==> src/rtl/avmm_arb_pkg.sv <==
// Shared types and helpers for the Avalon-MM round-robin arbiter:
// FSM state encoding, id-width helper and the rotating-priority pick.
package avmm_arb_pkg;

  // Widest configuration supported (NUM_REQ up to 8).
  localparam int MAX_REQ  = 8;
  localparam int MAX_ID_W = 3;

  typedef enum logic [0:0] {
    IDLE  = 1'b0,
    ISSUE = 1'b1
  } arb_state_e;

  // Result of a round-robin search: valid winner flag plus its index.
  typedef struct packed {
    logic                valid;
    logic [MAX_ID_W-1:0] idx;
  } rr_pick_t;

  // Bits needed to name one requester (at least one bit).
  function automatic int id_w(input int num_req);
    return (num_req > 1) ? $clog2(num_req) : 1;
  endfunction

  // First set bit of mask searching upward from last_gnt+1, modulo num_req.
  // mask bits at or above num_req are never looked at.
  function automatic rr_pick_t rr_pick(
    input logic [MAX_REQ-1:0]  mask,
    input logic [MAX_ID_W-1:0] last_gnt,
    input int                  num_req
  );
    rr_pick_t pick;
    int       cand;
    pick = '0;
    for (int k = 1; k <= MAX_REQ; k++) begin
      cand = (int'(last_gnt) + k) % num_req;
      if ((k <= num_req) && !pick.valid && mask[cand[MAX_ID_W-1:0]]) begin
        pick.valid = 1'b1;
        pick.idx   = cand[MAX_ID_W-1:0];
      end else begin
        pick = pick;
      end
    end
    return pick;
  endfunction

endpackage

==> src/rtl/avmm_arb_id_fifo.sv <==
// In-order FIFO of requester ids for reads in flight. One entry is pushed
// per accepted read and popped per readdatavalid; both may happen in the
// same cycle. DEPTH must be a power of two so pointers wrap naturally.
module avmm_arb_id_fifo #(
  parameter int DEPTH = 4,
  parameter int W     = 2
) (
  input  logic                   clk,
  input  logic                   rst_n,
  input  logic                   push,
  input  logic [W-1:0]           push_data,
  input  logic                   pop,
  output logic [W-1:0]           head,
  output logic                   full,
  output logic                   empty,
  output logic [$clog2(DEPTH):0] count
);

  localparam int AW = $clog2(DEPTH);
  localparam logic [AW-1:0] PTR_ONE  = AW'(1'b1);
  localparam logic [AW:0]   CNT_ONE  = (AW+1)'(1'b1);
  localparam logic [AW:0]   CNT_FULL = (AW+1)'(DEPTH);

  logic [W-1:0]  mem_r [DEPTH];
  logic [AW-1:0] wr_ptr_r;
  logic [AW-1:0] rd_ptr_r;
  logic [AW:0]   count_r;
  logic          full_s;
  logic          empty_s;
  logic          push_ok_s;
  logic          pop_ok_s;

  // Status flags and qualified push/pop; a push into a full FIFO is only
  // allowed when an entry leaves in the same cycle.
  always_comb begin
    full_s    = (count_r == CNT_FULL);
    empty_s   = (count_r == '0);
    pop_ok_s  = pop && !empty_s;
    push_ok_s = push && (!full_s || pop_ok_s);
  end

  // Storage, pointers and occupancy counter.
  always_ff @(posedge clk or negedge rst_n) begin
    if (!rst_n) begin
      wr_ptr_r <= '0;
      rd_ptr_r <= '0;
      count_r  <= '0;
      for (int i = 0; i < DEPTH; i++) begin
        mem_r[i] <= '0;
      end
    end else begin
      if (push_ok_s) begin
        mem_r[wr_ptr_r] <= push_data;
        wr_ptr_r        <= wr_ptr_r + PTR_ONE;
      end
      if (pop_ok_s) begin
        rd_ptr_r <= rd_ptr_r + PTR_ONE;
      end
      case ({push_ok_s, pop_ok_s})
        2'b10:   count_r <= count_r + CNT_ONE;
        2'b01:   count_r <= count_r - CNT_ONE;
        default: count_r <= count_r;
      endcase
    end
  end

  assign head  = mem_r[rd_ptr_r];
  assign full  = full_s;
  assign empty = empty_s;
  assign count = count_r;

endmodule

==> src/rtl/avmm_rr_arbiter.sv <==
// Round-robin arbiter sharing one Avalon-MM master between NUM_REQ
// requesters. One command is on the bus at a time; up to MAX_OUTST reads
// may be outstanding, and their responses are steered back to the issuing
// requester through an in-order id FIFO.
module avmm_rr_arbiter
  import avmm_arb_pkg::*;
#(
  parameter int NUM_REQ   = 3,
  parameter int ADDR_W    = 32,
  parameter int DATA_W    = 32,
  parameter int MAX_OUTST = 4
) (
  input  logic                          clk_clk,
  input  logic                          reset_reset_n,
  input  logic [NUM_REQ-1:0]            req_valid,
  input  logic [NUM_REQ-1:0]            req_write,
  input  logic [NUM_REQ*ADDR_W-1:0]     req_addr,
  input  logic [NUM_REQ*DATA_W-1:0]     req_wdata,
  input  logic [NUM_REQ*DATA_W/8-1:0]   req_be,
  output logic [NUM_REQ-1:0]            req_ready,
  output logic [NUM_REQ-1:0]            rsp_valid,
  output logic [DATA_W-1:0]             rsp_rdata,
  output logic [ADDR_W-1:0]             avm_address,
  output logic                          avm_read,
  output logic                          avm_write,
  output logic [DATA_W-1:0]             avm_writedata,
  output logic [DATA_W/8-1:0]           avm_byteenable,
  input  logic                          avm_waitrequest,
  input  logic [DATA_W-1:0]             avm_readdata,
  input  logic                          avm_readdatavalid,
  output logic [$clog2(MAX_OUTST):0]    outst_cnt,
  output logic                          err_rdv
);

  localparam int ID_W = id_w(NUM_REQ);
  localparam int BE_W = DATA_W / 8;
  localparam logic [ID_W-1:0] LAST_GNT_RST = ID_W'(NUM_REQ - 1);

  arb_state_e              state_r;
  arb_state_e              state_nxt_s;
  logic [ID_W-1:0]         last_gnt_r;
  logic [ID_W-1:0]         id_r;
  logic [ID_W-1:0]         win_idx_s;
  logic [NUM_REQ-1:0]      eligible_s;
  logic [MAX_REQ-1:0]      mask_s;
  logic [MAX_ID_W-1:0]     last_ext_s;
  rr_pick_t                pick_s;
  logic                    grant_s;
  logic                    accept_s;
  logic                    push_s;
  logic                    pop_s;
  logic                    fifo_full_s;
  logic                    fifo_empty_s;
  logic [ID_W-1:0]         fifo_head_s;
  logic [$clog2(MAX_OUTST):0] fifo_cnt_s;
  logic [NUM_REQ-1:0]      rsp_onehot_s;

  // Eligibility and round-robin winner: a full id FIFO holds back reads
  // only, so writes keep flowing while reads are backed up.
  always_comb begin
    eligible_s = req_valid & (req_write | {NUM_REQ{~fifo_full_s}});
    mask_s     = '0;
    mask_s[NUM_REQ-1:0] = eligible_s;
    last_ext_s = '0;
    last_ext_s[ID_W-1:0] = last_gnt_r;
    pick_s     = rr_pick(mask_s, last_ext_s, NUM_REQ);
    win_idx_s  = pick_s.idx[ID_W-1:0];
  end

  // Next-state logic: grant from IDLE, complete in ISSUE once the slave
  // stops stalling.
  always_comb begin
    state_nxt_s = state_r;
    grant_s     = 1'b0;
    accept_s    = 1'b0;
    case (state_r)
      IDLE: begin
        if (pick_s.valid) begin
          state_nxt_s = ISSUE;
          grant_s     = 1'b1;
        end else begin
          state_nxt_s = IDLE;
        end
      end
      ISSUE: begin
        if (!avm_waitrequest) begin
          state_nxt_s = IDLE;
          accept_s    = 1'b1;
        end else begin
          state_nxt_s = ISSUE;
        end
      end
      default: begin
        state_nxt_s = IDLE;
      end
    endcase
  end

  // FSM state register.
  always_ff @(posedge clk_clk or negedge reset_reset_n) begin
    if (!reset_reset_n) begin
      state_r <= IDLE;
    end else begin
      state_r <= state_nxt_s;
    end
  end

  // Accept pulse lands in the very cycle the slave takes the command, so
  // the requester can retire its payload on the same edge.
  always_comb begin
    req_ready = '0;
    if (accept_s) begin
      req_ready[id_r] = 1'b1;
    end else begin
      req_ready = '0;
    end
  end

  // Read completion pushes the issuer id; readdatavalid pops it unless
  // nothing is outstanding.
  always_comb begin
    push_s = accept_s & avm_read;
    pop_s  = avm_readdatavalid & ~fifo_empty_s;
  end

  // Command register: load the winner's payload on grant, drop the strobe
  // once accepted and move the round-robin pointer to the served id.
  always_ff @(posedge clk_clk or negedge reset_reset_n) begin
    if (!reset_reset_n) begin
      avm_address    <= '0;
      avm_writedata  <= '0;
      avm_byteenable <= '0;
      avm_read       <= 1'b0;
      avm_write      <= 1'b0;
      id_r           <= '0;
      last_gnt_r     <= LAST_GNT_RST;
    end else if (grant_s) begin
      avm_address    <= req_addr[int'(win_idx_s)*ADDR_W +: ADDR_W];
      avm_writedata  <= req_wdata[int'(win_idx_s)*DATA_W +: DATA_W];
      avm_byteenable <= req_be[int'(win_idx_s)*BE_W +: BE_W];
      avm_write      <= req_write[win_idx_s];
      avm_read       <= ~req_write[win_idx_s];
      id_r           <= win_idx_s;
    end else if (accept_s) begin
      avm_read       <= 1'b0;
      avm_write      <= 1'b0;
      last_gnt_r     <= id_r;
    end
  end

  // One-hot select of the requester at the head of the id FIFO.
  always_comb begin
    rsp_onehot_s = '0;
    rsp_onehot_s[fifo_head_s] = 1'b1;
  end

  // Response path: one-cycle rsp_valid pulse to the owner, rdata held
  // between responses, sticky flag for a response nobody asked for.
  always_ff @(posedge clk_clk or negedge reset_reset_n) begin
    if (!reset_reset_n) begin
      rsp_valid <= '0;
      rsp_rdata <= '0;
      err_rdv   <= 1'b0;
    end else begin
      if (pop_s) begin
        rsp_valid <= rsp_onehot_s;
        rsp_rdata <= avm_readdata;
      end else begin
        rsp_valid <= '0;
      end
      if (avm_readdatavalid && fifo_empty_s) begin
        err_rdv <= 1'b1;
      end
    end
  end

  avmm_arb_id_fifo #(
    .DEPTH (MAX_OUTST),
    .W     (ID_W)
  ) u_id_fifo (
    .clk       (clk_clk),
    .rst_n     (reset_reset_n),
    .push      (push_s),
    .push_data (id_r),
    .pop       (pop_s),
    .head      (fifo_head_s),
    .full      (fifo_full_s),
    .empty     (fifo_empty_s),
    .count     (fifo_cnt_s)
  );

  assign outst_cnt = fifo_cnt_s;

endmodule

==> config.mk <==
export PLATFORM = asap7
export DESIGN_NAME = avmm_rr_arbiter
export DESIGN_NICKNAME = d
export VERILOG_FILES = /design/src/rtl/avmm_arb_pkg.sv /design/src/rtl/avmm_arb_id_fifo.sv /design/src/rtl/avmm_rr_arbiter.sv
export SDC_FILE = /design/constraint.sdc
export NUM_CORES = 1
export LEC_CHECK = 0
export BUFFER_PORTS_ARGS = -buffer_cell BUFx4_ASAP7_75t_R
export CAP_MARGIN = 20
export CORE_AREA = 1 1 14.8 15
export CORNER = BC
export DETAILED_ROUTE_END_ITERATION = 8
export DIE_AREA = 0 0 15.8 16
export PLACE_DENSITY = 0.86
export SLEW_MARGIN = 10
export SYNTH_ARGS = -nofsm -noshare
export SYNTH_HDL_FRONTEND = slang
export SYNTH_SLANG_ARGS = --single-unit
==> constraint.sdc <==
# times in ps, capacitances in fF
create_clock -name clk_clk -period 727 [get_ports clk_clk]
set_input_delay 72.7 -clock clk_clk [delete_from_list [all_inputs] [get_ports clk_clk]]
set_output_delay 72.7 -clock clk_clk [all_outputs]
set_load 2 [all_outputs]
==> results of run 1 <==
critical path: stages, from the launching register on:
cell         delay [ps]
DFFASRHQNx1          58
NAND2x2              25
OA31x2               30
AOI211x1             23
BUFx3                33
AND3x1               35
AO21x1               17
AO222x2              32
registers in the layout, indices dropped and copies added (netlist names), 2 cells and up:
signal,flops
rsp_valid,3
id_r,2
avm_byteenable,4
u_id_fifo.wr_ptr_r,2
rsp_rdata,32
avm_address,32
avm_writedata,32
last_gnt_r,2
u_id_fifo.mem_r,8
u_id_fifo.count,3
u_id_fifo.rd_ptr_r,2
cell usage in the layout, fill, tap and decap left out, types with 9 or more instances in the layout:
cell	netlist	layout
AO222x2	68	68
DFFASRHQNx1	126	126
NAND2x1	16	15
TIEHIx1	1	126
NOR2x1	39	39
AO21x1	108	108
BUFx10	0	16
BUFx4	0	358
AND3x1	76	76
INVx1	124	124
OR3x1	9	9
OA21x2	16	16
where the power goes:
| group | total (mW) | leakage, nW | internal (mW) | switching [mW] |
|---|---|---|---|---|
| Clock | 0.313 | 5.27 | 0.203 | 0.110 |
| Sequential | 0.490 | 14.4 | 0.424 | 0.0665 |
| Combinational | 0.777 | 53.4 | 0.442 | 0.334 |
layer usage:
metal,GRT usage [%],vias up
M7,0,-
M6,0,0
M5,7.55,2
M4,8.74,224
M3,23.8,848
M2,27.6,4511
M1,-,3121
logic make-up (layout without fill, tap and decap cells):
family,count (synthesis),in the layout,synth area share (%)
xor+xnor,7,7,1.16
other cells,1,126,0.0452
buf+inv,179,518,9.89
fa+ha+maj,1,1,0.136
flops,126,126,49.4
compound gates,204,204,25.7
simple gates,150,150,13.6
area by class of cell:
class / instances / share of cell area, %
tie cells: 126 / 3.82
clock inverters: 6 / 0.334
multi-input cells: 362 / 27.3
flip-flops and latches: 126 / 33.1
well taps: 102 / 2.06
clock buffers: 26 / 3.60
repair buffers: 362 / 25.9
inverters: 124 / 3.76
how the worst max path moves through the flow:
stage,startpoint,endpoint,cells after the start
after floorplan,u_id_fifo.count[0],avm_byteenable[0],8
after global placement,req_write[1],avm_write,7
after detailed placement,req_write[1],avm_write,7
after CTS,u_id_fifo.count[0],avm_address[31],6
after global routing,u_id_fifo.count[0],avm_address[1],6
final,u_id_fifo.count[0],avm_address[1],7
through the flow:
| step | hold WS, ps | power [mW] | cell area, µm² |
|---|---|---|---|
| 3_5_place_dp | 47.2 | 1.26 | 138 |
| 5_1_grt | 6.58 | 1.62 | 144 |
| 6_report | 9.41 | 1.58 | 144 |
| 3_3_place_gp | 45.8 | 1.25 | 138 |
| 2_1_floorplan | 46.4 | 0.979 | 102 |
| 4_1_cts | 27.6 | 1.58 | 143 |
==> flow_metrics.py, run 1 <==
metrics = {
    "timing": {
        "rsz0062_at_grt": "no",
        "finalHoldViolCount": 0,
        "finalCritPeriodShare_pct": 46.1,
        "fmax_ghz": 2.99,
        "max_slew.worst_pin.slew_ps": 269,
        "tns_ps": 0,
        "slew_headroom_pct": 15.8,
        "finalMaxSlewViolations": 0,
        "fin_skew_ps": 4.07,
        "min_period_ps": 335,
        "finalSetupViolCount": 0,
        "fin_ws_ps": 392,
    },
    "critical_path": {
        "regToRegSetupSlack_ps": 392,
        "crit_type": "reg -> reg",
        "cp-end-kind": "flop",
        "path_max_fanout": 69,
        "cp-start-kind": "flop",
        "required_ps": 780,
        "reg2regPathDepth": 7,
        "crit_arrival_ps": 388,
        "crit-reg2reg-launch": "u_id_fifo.count[0]",
        "regToRegEndpoint": "avm_address[1]",
    },
    "detailed_routing": {
        "drc": 0,
        "num_vias": 8706,
        "drt_wl_total_mm": 2.86,
        "firstDrtPassIters": 4,
        "ant_nets": 0,
        "wl_m3_mm": 1.24,
        "routedWlPerCell_um": 2.32,
        "vias_per_cell": 7.06,
        "drt_iter0_drc": 290,
        "wl_m2_um": 828,
        "dr_wl_m4_um": 538,
    },
    "clock_network": {
        "cts_made_buffers": 17,
        "ctsRootBufferMaster": "BUFx4",
        "cts_setup_buffers": 0,
        "insertion_delay_ps": 62,
        "cts_tree": "done",
        "ctsResizeCount": 0,
        "cts_hold_buf": 0,
        "cts_buffer_depth": 2,
        "cts.sinks": 126,
        "path_clk_slew_ps": 11,
        "htreeDepth": 4,
    },
    "finish": {
        "multiInputGateArea_um2": 39.4,
        "syn2layout_area_growth_pct": 49.0,
        "nFillCells": 967,
        "drive_above_1_share_pct": 44.4,
        "regArea_um2": 47.8,
        "final_nets": 1365,
        "final_util_pct": 76.0,
        "antenna_cells": 0,
        "layoutNonFillerInstCount": 1234,
    },
    "power_and_ir_drop": {
        "p_per_area_nw_per_um2": 11000,
        "peakVddDrop_mv": 2.85,
        "leakagePower_nw": 73.1,
    },
    "synth": {
        "synthCells": 668,
        "synth_cell_types": 26,
        "synth_common_cells": "126 x DFFASRHQNx1, 124 x INVx1, 108 x AO21x1",
        "synth_most_common_cell": "DFFASRHQNx1",
        "seq_area_frac_synth_pct": 49.4,
        "yosys_register_bits": 126,
        "yosys.area.top_type": "DFFASRHQNx1",
        "ys_top_cells_by_area": "DFFASRHQNx1 49%, AO222x2 12%, AO21x1 9.8%",
        "netlist_area_um2": 96.7,
        "ys.flop_type": "DFFASRHQNx1",
        "ys_async_sr_fraction_pct": 100,
        "yosysWarningCount": 1,
        "yosysTopAreaCellShare_pct": 49.4,
        "syn_area_per_cell_um2": 0.145,
    },
    "placed_design": {
        "gp_congestion": 0.582,
        "port_buffers": 357,
        "place_hpwl_mm": 2.09,
        "placedCellCount": 1200,
        "preCtsSetupSlack_ps": 418,
    },
    "die": {
        "io_pins": 358,
        "initial_utilization_pct": 51.0,
        "die_w_um": 15.8,
        "rows": 51,
        "die_area_um2": 253,
        "core_um2": 190,
        "die_y_um": 16,
    },
    "grt": {
        "grt_start_max_net_pins": 127,
        "grtUsageTotal_pct": 13.5,
        "grt_pass1_vias": 8064,
        "grt_pass1_wl_mm": 4.31,
        "overflow": 0,
    },
    "run": {
        "maxCapViolCount": 0,
    },
    "run_status": {
        "status": "finished clean",
    },
    "hold_path": {
        "hold_path.class": "in -> async",
    },
}
(Power assumes the default switching activity.)
==> run 2, diff against run 1 <==
--- a/config.mk
+++ b/config.mk
@@ -5,13 +5,14 @@
 export SDC_FILE = /design/constraint.sdc
 export NUM_CORES = 1
 export LEC_CHECK = 0
+export ABC_AREA = 1
 export BUFFER_PORTS_ARGS = -buffer_cell BUFx4_ASAP7_75t_R
 export CAP_MARGIN = 20
-export CORE_AREA = 1 1 14.8 15
+export CORE_AREA = 1 1 15.9 16.1
 export CORNER = BC
 export DETAILED_ROUTE_END_ITERATION = 8
-export DIE_AREA = 0 0 15.8 16
-export PLACE_DENSITY = 0.86
+export DIE_AREA = 0 0 16.9 17.1
+export PLACE_DENSITY = 0.83
 export SLEW_MARGIN = 10
 export SYNTH_ARGS = -nofsm -noshare
 export SYNTH_HDL_FRONTEND = slang
==> constraint.sdc (replaced) <==
# times in ps, capacitances in fF
create_clock -name clk_clk -period 310 [get_ports clk_clk]
set_input_delay 31 -clock clk_clk [delete_from_list [all_inputs] [get_ports clk_clk]]
set_output_delay 31 -clock clk_clk [all_outputs]
set_load 2 [all_outputs]
==> flow_metrics.py, run 2 <==
metrics = {
    "critical_path": {
        "cp-start-kind": "flop",
        "crit_type": "reg -> reg",
        "cp-end-kind": "flop",
        "path_max_fanout": 35,
        "crit_arrival_ps": 353,
        "reg2regPathDepth": 12,
        "required_ps": 357,
    },
    "synth": {
        "synth_cell_types": 28,
        "synth_common_cells": "207 x INVx1, 146 x OAI21x1, 126 x DFFASRHQNx1",
        "synth_most_common_cell": "INVx1",
        "yosys.area.top_type": "DFFASRHQNx1",
        "ys_async_sr_fraction_pct": 100,
        "syn_area_per_cell_um2": 0.131,
        "yosysWarningCount": 1,
        "synthCells": 850,
        "ys.flop_type": "DFFASRHQNx1",
        "seq_area_frac_synth_pct": 42.9,
        "yosysTopAreaCellShare_pct": 42.9,
        "ys_top_cells_by_area": "DFFASRHQNx1 43%, OAI21x1 15%, AOI22x1 8.9%",
        "netlist_area_um2": 111,
        "yosys_register_bits": 126,
    },
    "detailed_routing": {
        "vias_per_cell": 6.62,
        "num_vias": 11600,
        "drc": 0,
        "drt_iter0_drc": 232,
        "routedWlPerCell_um": 2.17,
        "ant_nets": 0,
        "drt_wl_total_mm": 3.80,
        "firstDrtPassIters": 4,
    },
    "finish": {
        "mostFrequentLayoutCells": "358 x BUFx4, 299 x BUFx2, 207 x INVx1",
        "mostFrequentLayoutCell": "BUFx4",
        "antenna_cells": 0,
        "final_util_pct": 83.1,
        "nFillCells": 818,
        "final_nets": 1875,
        "syn2layout_area_growth_pct": 64.7,
        "top_regs": "avm_address (32), avm_writedata (32), rsp_rdata (32)",
        "drive_above_1_share_pct": 45.3,
    },
    "placed_design": {
        "preCtsSetupSlack_ps": 9.50,
        "place_hpwl_mm": 2.46,
        "port_buffers": 357,
        "gp_congestion": 0.611,
    },
    "clock_network": {
        "cts_buffer_depth": 2,
        "htreeDepth": 4,
        "cts.sinks": 126,
        "path_clk_slew_ps": 14,
        "insertion_delay_ps": 62,
        "cts_tree": "done",
        "cts_made_buffers": 17,
        "ctsRootBufferMaster": "BUFx4",
    },
    "timing": {
        "rsz0062_at_grt": "no",
        "fin_skew_ps": 4.24,
        "max_slew.worst_pin.slew_ps": 114,
        "fmax_ghz": 3.26,
        "finalSetupViolCount": 0,
        "min_period_ps": 306,
        "finalCritPeriodShare_pct": 98.8,
        "tns_ps": 0,
        "finalMaxSlewViolations": 0,
        "finalHoldViolCount": 0,
        "slew_headroom_pct": 64.3,
        "fin_ws_ps": 3.57,
    },
    "power_and_ir_drop": {
        "clockPowerShare_pct": 12.3,
        "peakVddDrop_mv": 8.65,
        "power.internal_mw": 3.02,
        "combPwrFrac_pct": 65.5,
        "leakagePower_nw": 96.7,
        "seqPwrFrac_pct": 22.1,
        "power_switching_mw": 2.33,
        "swShare_pct": 43.6,
        "p_per_area_nw_per_um2": 29200,
    },
    "run_status": {
        "status": "finished clean",
    },
    "hold_path": {
        "whs_path_depth": 4,
        "hold_path.class": "in -> reg",
    },
    "grt": {
        "grt_start_max_net_pins": 46,
        "grt_pass1_wl_mm": 5.81,
        "overflow": 0,
        "grtUsageTotal_pct": 15.7,
        "grt_pass1_vias": 11300,
    },
    "die": {
        "core_um2": 221,
        "die_y_um": 17.1,
        "rows": 55,
        "die_w_um": 16.9,
        "initial_utilization_pct": 50.5,
        "die_area_um2": 289,
        "io_pins": 358,
    },
    "run": {
        "maxCapViolCount": 0,
    },
}
[run 2: cell types whose count changed in the layout (fill, tap and decap cells not counted), sizes merged, moves of 9 or more]
cell,before,now
INV,130,217
AO222,68,0
OA21,16,2
AOI22,0,68
BUF,388,708
OAI21,1,146
AO21,108,44
AND3,76,109
NAND2,17,26
[run 2: area by class of cell]
type	count	area [µm²]	share of cell area (%)
inverters	207	9.05	4.94
clock buffers	19	3.67	2.00
multi-input cells	462	50.3	27.4
well taps	110	3.21	1.75
tie cells	126	5.51	3.01
repair buffers	689	61.9	33.8
clock inverters	13	1.90	1.03
flip-flops and latches	126	47.8	26.1
[run 2: cells by family after synthesis]
logic type | Yosys count | synth area share (%)
AO/OA/AOI/OAI | 272 | 29.1
other | 1 | 0.0393
XOR/XNOR | 7 | 1.01
AND/OR/NAND/NOR | 183 | 14.8
buffers and inverters | 261 | 12.1
flip-flops | 126 | 42.9
[run 2: worst max-delay path, cell delays in order, from the launching register on]
cell,delay [ps]
DFFASRHQNx1,49
INVx1,15
NOR2x2,15
NOR2x1,21
NAND2x1,20
INVx1,10
NOR2x1,13
NAND2x1,9
OAI21x1,27
BUFx10,28
AOI22x1,25
OAI21x1,10
BUFx2,14
[run 2: through the flow]
step                      power [mW]  instance area [µm²]  std cells  hold WS (ps)
after floorplan                 3.50                  117        975          5.21
after global routing            5.51                  183       1752        -0.261
final                           5.35                  183       1752          1.55
after CTS                       5.24                  182       1736        -0.507
after global placement          4.30                  155       1414          37.3
after detailed placement        4.32                  155       1414          37.4
[run 2: power groups by stage]
| stage | Sequential, mW | Clock [mW] | Combinational (mW) |
|---|---|---|---|
| 6_report | 1.19 | 0.660 | 3.51 |
| 5_1_grt | 1.20 | 0.681 | 3.63 |
| 4_1_cts | 1.18 | 0.660 | 3.40 |
| 3_5_place_dp | 1.19 | 0 | 3.13 |
| 3_3_place_gp | 1.19 | 0 | 3.11 |
| 2_1_floorplan | 1.18 | 0 | 2.32 |
[run 2: per-layer routing]
metal / track usage (%) / wire length, µm
M7: 0 / 0
M6: 0 / 0
M5: 6.74 / 260
M4: 6.81 / 601
M3: 32.2 / 1900
M2: 31.4 / 1040
[run 2: what timing repair did]
action	4_1_cts	5_1_grt
gates resized for setup	0	7
setup buffers	0	8
endpoints found under the setup margin	0	62
endpoints found under the hold margin	150	7
hold buffers	290	8
[run 2: worst paths after layout]
check | from | to | slack, ps
setup / recovery | last_gnt_r[1] | avm_writedata[16] | 4
hold / removal | req_wdata[3] | avm_writedata[3] | 2
setup reg to reg | last_gnt_r[1] | avm_writedata[16] | 4
hold reg to reg | err_rdv | err_rdv | 38
max in group asynchronous | reset_reset_n | rsp_rdata[4] | 222
min in group asynchronous | reset_reset_n | avm_address[26] | 4
==> run 3, diff against run 2 <==
--- a/config.mk
+++ b/config.mk
@@ -8,11 +8,11 @@
 export ABC_AREA = 1
 export BUFFER_PORTS_ARGS = -buffer_cell BUFx4_ASAP7_75t_R
 export CAP_MARGIN = 20
-export CORE_AREA = 1 1 15.9 16.1
+export CORE_AREA = 1 1 15.5 15.7
 export CORNER = BC
 export DETAILED_ROUTE_END_ITERATION = 8
-export DIE_AREA = 0 0 16.9 17.1
-export PLACE_DENSITY = 0.83
+export DIE_AREA = 0 0 16.5 16.7
+export PLACE_DENSITY = 0.87
 export SLEW_MARGIN = 10
 export SYNTH_ARGS = -nofsm -noshare
 export SYNTH_HDL_FRONTEND = slang
==> constraint.sdc (replaced) <==
# times in ps, capacitances in fF
create_clock -name clk_clk -period 400 [get_ports clk_clk]
set_input_delay 40 -clock clk_clk [delete_from_list [all_inputs] [get_ports clk_clk]]
set_output_delay 40 -clock clk_clk [all_outputs]
set_load 2 [all_outputs]
==> flow_metrics.py, run 3 (synthesized netlist as in run 2, its figures left out) <==
metrics = {
    "critical_path": {
        "required_ps": 455,
        "path_max_fanout": 68,
        "crit_arrival_ps": 466,
        "cp-start-kind": "flop",
        "regToRegSetupSlack_ps": -11,
        "cp-end-kind": "flop",
        "reg2regPathDepth": 12,
        "crit_type": "reg -> reg",
        "crit-reg2reg-launch": "u_id_fifo.count[0]",
        "regToRegEndpoint": "avm_writedata[18]",
    },
    "detailed_routing": {
        "wl_m3_mm": 1.59,
        "routedWlPerCell_um": 2.10,
        "dr_wl_m4_um": 563,
        "drt_wl_total_mm": 3.33,
        "drt_iter0_drc": 241,
        "ant_nets": 0,
        "wl_m2_um": 924,
        "firstDrtPassIters": 4,
        "num_vias": 10500,
        "drc": 0,
        "vias_per_cell": 6.64,
    },
    "clock_network": {
        "path_clk_slew_ps": 12,
        "ctsResizeCount": 0,
        "htreeDepth": 4,
        "cts_hold_buf": 137,
        "insertion_delay_ps": 65,
        "ctsRootBufferMaster": "BUFx4",
        "cts.sinks": 126,
        "cts_buffer_depth": 2,
        "cts_tree": "done",
        "cts_made_buffers": 17,
        "cts_setup_buffers": 0,
    },
    "die": {
        "initial_utilization_pct": 52.7,
        "io_pins": 358,
        "die_area_um2": 276,
        "rows": 54,
        "die_w_um": 16.5,
        "die_y_um": 16.7,
        "core_um2": 211,
    },
    "timing": {
        "finalCritPeriodShare_pct": 103,
        "finalHoldViolCount": 3,
        "whs_ps": -6.13,
        "fin_ws_ps": -11.1,
        "min_period_ps": 411,
        "finalMaxSlewViolations": 11,
        "fmax_ghz": 2.43,
        "finalSetupViolCount": 19,
        "fin_skew_ps": 7.54,
        "max_slew.worst_pin.slew_ps": 323,
        "rsz0062_at_grt": "no",
        "slew_headroom_pct": -0.878,
    },
    "finish": {
        "mostFrequentLayoutCells": "358 x BUFx4, 207 x INVx1, 152 x BUFx2",
        "design_area_um2": 170,
        "drive_above_1_share_pct": 39.2,
        "nFillCells": 953,
        "final_nets": 1713,
        "antenna_cells": 0,
        "mostFrequentLayoutCell": "BUFx4",
        "top_regs": "avm_address (32), avm_writedata (32), rsp_rdata (32)",
        "syn2layout_area_growth_pct": 53.0,
        "layoutNonFillerInstCount": 1588,
    },
    "grt": {
        "grt_pass1_vias": 10300,
        "grt_start_max_net_pins": 94,
        "grt_pass1_wl_mm": 5.22,
        "overflow": 0,
        "grtUsageTotal_pct": 14.8,
    },
    "placed_design": {
        "gp_congestion": 0.611,
        "placedCellCount": 1404,
        "port_buffers": 357,
        "place_hpwl_mm": 2.39,
        "place_area_um2": 154,
    },
    "power_and_ir_drop": {
        "power_switching_mw": 1.78,
        "peakVddDrop_mv": 9.19,
        "swShare_pct": 42.4,
        "power.internal_mw": 2.42,
        "seqPwrFrac_pct": 22.0,
        "combPwrFrac_pct": 65.6,
        "p_per_area_nw_per_um2": 24600,
        "clockPowerShare_pct": 12.4,
        "leakagePower_nw": 88.7,
    },
    "run_status": {
        "status": "complete, but fails checks",
        "violations": "hold timing, slew limit, setup timing",
    },
    "hold_path": {
        "hold_path.class": "in -> async",
    },
    "run": {
        "maxCapViolCount": 0,
    },
}
## run 3: cell types whose count changed in the layout (fill, tap and decap cells not counted), moves of 3 or more
cell   before  now
INVx5       6    9
INVx3       4    1
BUFx3      22   10
INVx4       0    3
BUFx2     299  152
## run 3: critical path, stage by stage (launching register included)
cell and delay [ps]:
DFFASRHQNx1 60, NAND2x2 18, NOR2x1 20, AOI21x1 27
NAND2x1 17, NAND2x1 15, NOR2x1 13, NAND2x1 13
OAI21x1 25, BUFx6f 35, AOI22x1 36, OAI21x1 13
BUFx2 16
## run 3: metal layers
metal / global-route usage, % / vias up / part of all wire [%]
M2: 30.3 / 5411 / 28
M6: 0 / 0 / 0
M4: 7.36 / 234 / 17
M3: 29.0 / 1019 / 48
M7: 0 / - / 0
M5: 6.91 / 0 / 7.6
M1: - / 3876 / -
## run 3: worst max-delay path by stage
stage | startpoint | end | slack, ps | cells after the start
final | u_id_fifo.count[0] | avm_writedata[18] | -11 | 12
after global routing | u_id_fifo.count[0] | avm_writedata[23] | 4 | 12
after CTS | u_id_fifo.count[0] | avm_writedata[26] | 54 | 13
after detailed placement | u_id_fifo.count[0] | avm_writedata[22] | 75 | 12
after global placement | u_id_fifo.count[0] | avm_writedata[28] | 79 | 12
after floorplan | u_id_fifo.count[1] | avm_address[0] | 130 | 13
## run 3: power groups by stage
stage / registers (mW) / clock network [mW] / logic (mW)
after floorplan: 0.914 / 0 / 1.80
after global placement: 0.926 / 0 / 2.38
after detailed placement: 0.930 / 0 / 2.40
after CTS: 0.921 / 0.522 / 2.69
after global routing: 0.932 / 0.539 / 2.85
final: 0.921 / 0.522 / 2.75
## run 3: cell type report
class / instances / area (µm²) / share of cell area (%)
clock buffers: 19 / 3.83 / 2.25
clock inverters: 13 / 1.25 / 0.736
inverters: 207 / 9.05 / 5.32
multi-input cells: 462 / 50.2 / 29.5
flip-flops and latches: 126 / 47.8 / 28.0
well taps: 108 / 3.15 / 1.85
tie cells: 126 / 5.51 / 3.24
repair buffers: 527 / 49.6 / 29.1
## run 3: stage by stage
stage / power [mW] / setup slack, ps / TNS [ps] / utilization [%]
floorplan: 2.71 / 130 / 0 / -
global placement: 3.31 / 78.5 / 0 / 73.0
detailed placement: 3.33 / 74.6 / 0 / 73.0
CTS: 4.13 / 54.5 / 0 / 80.2
global route: 4.32 / 3.88 / 0 / 80.7
finish: 4.20 / -11.1 / -123 / 80.7
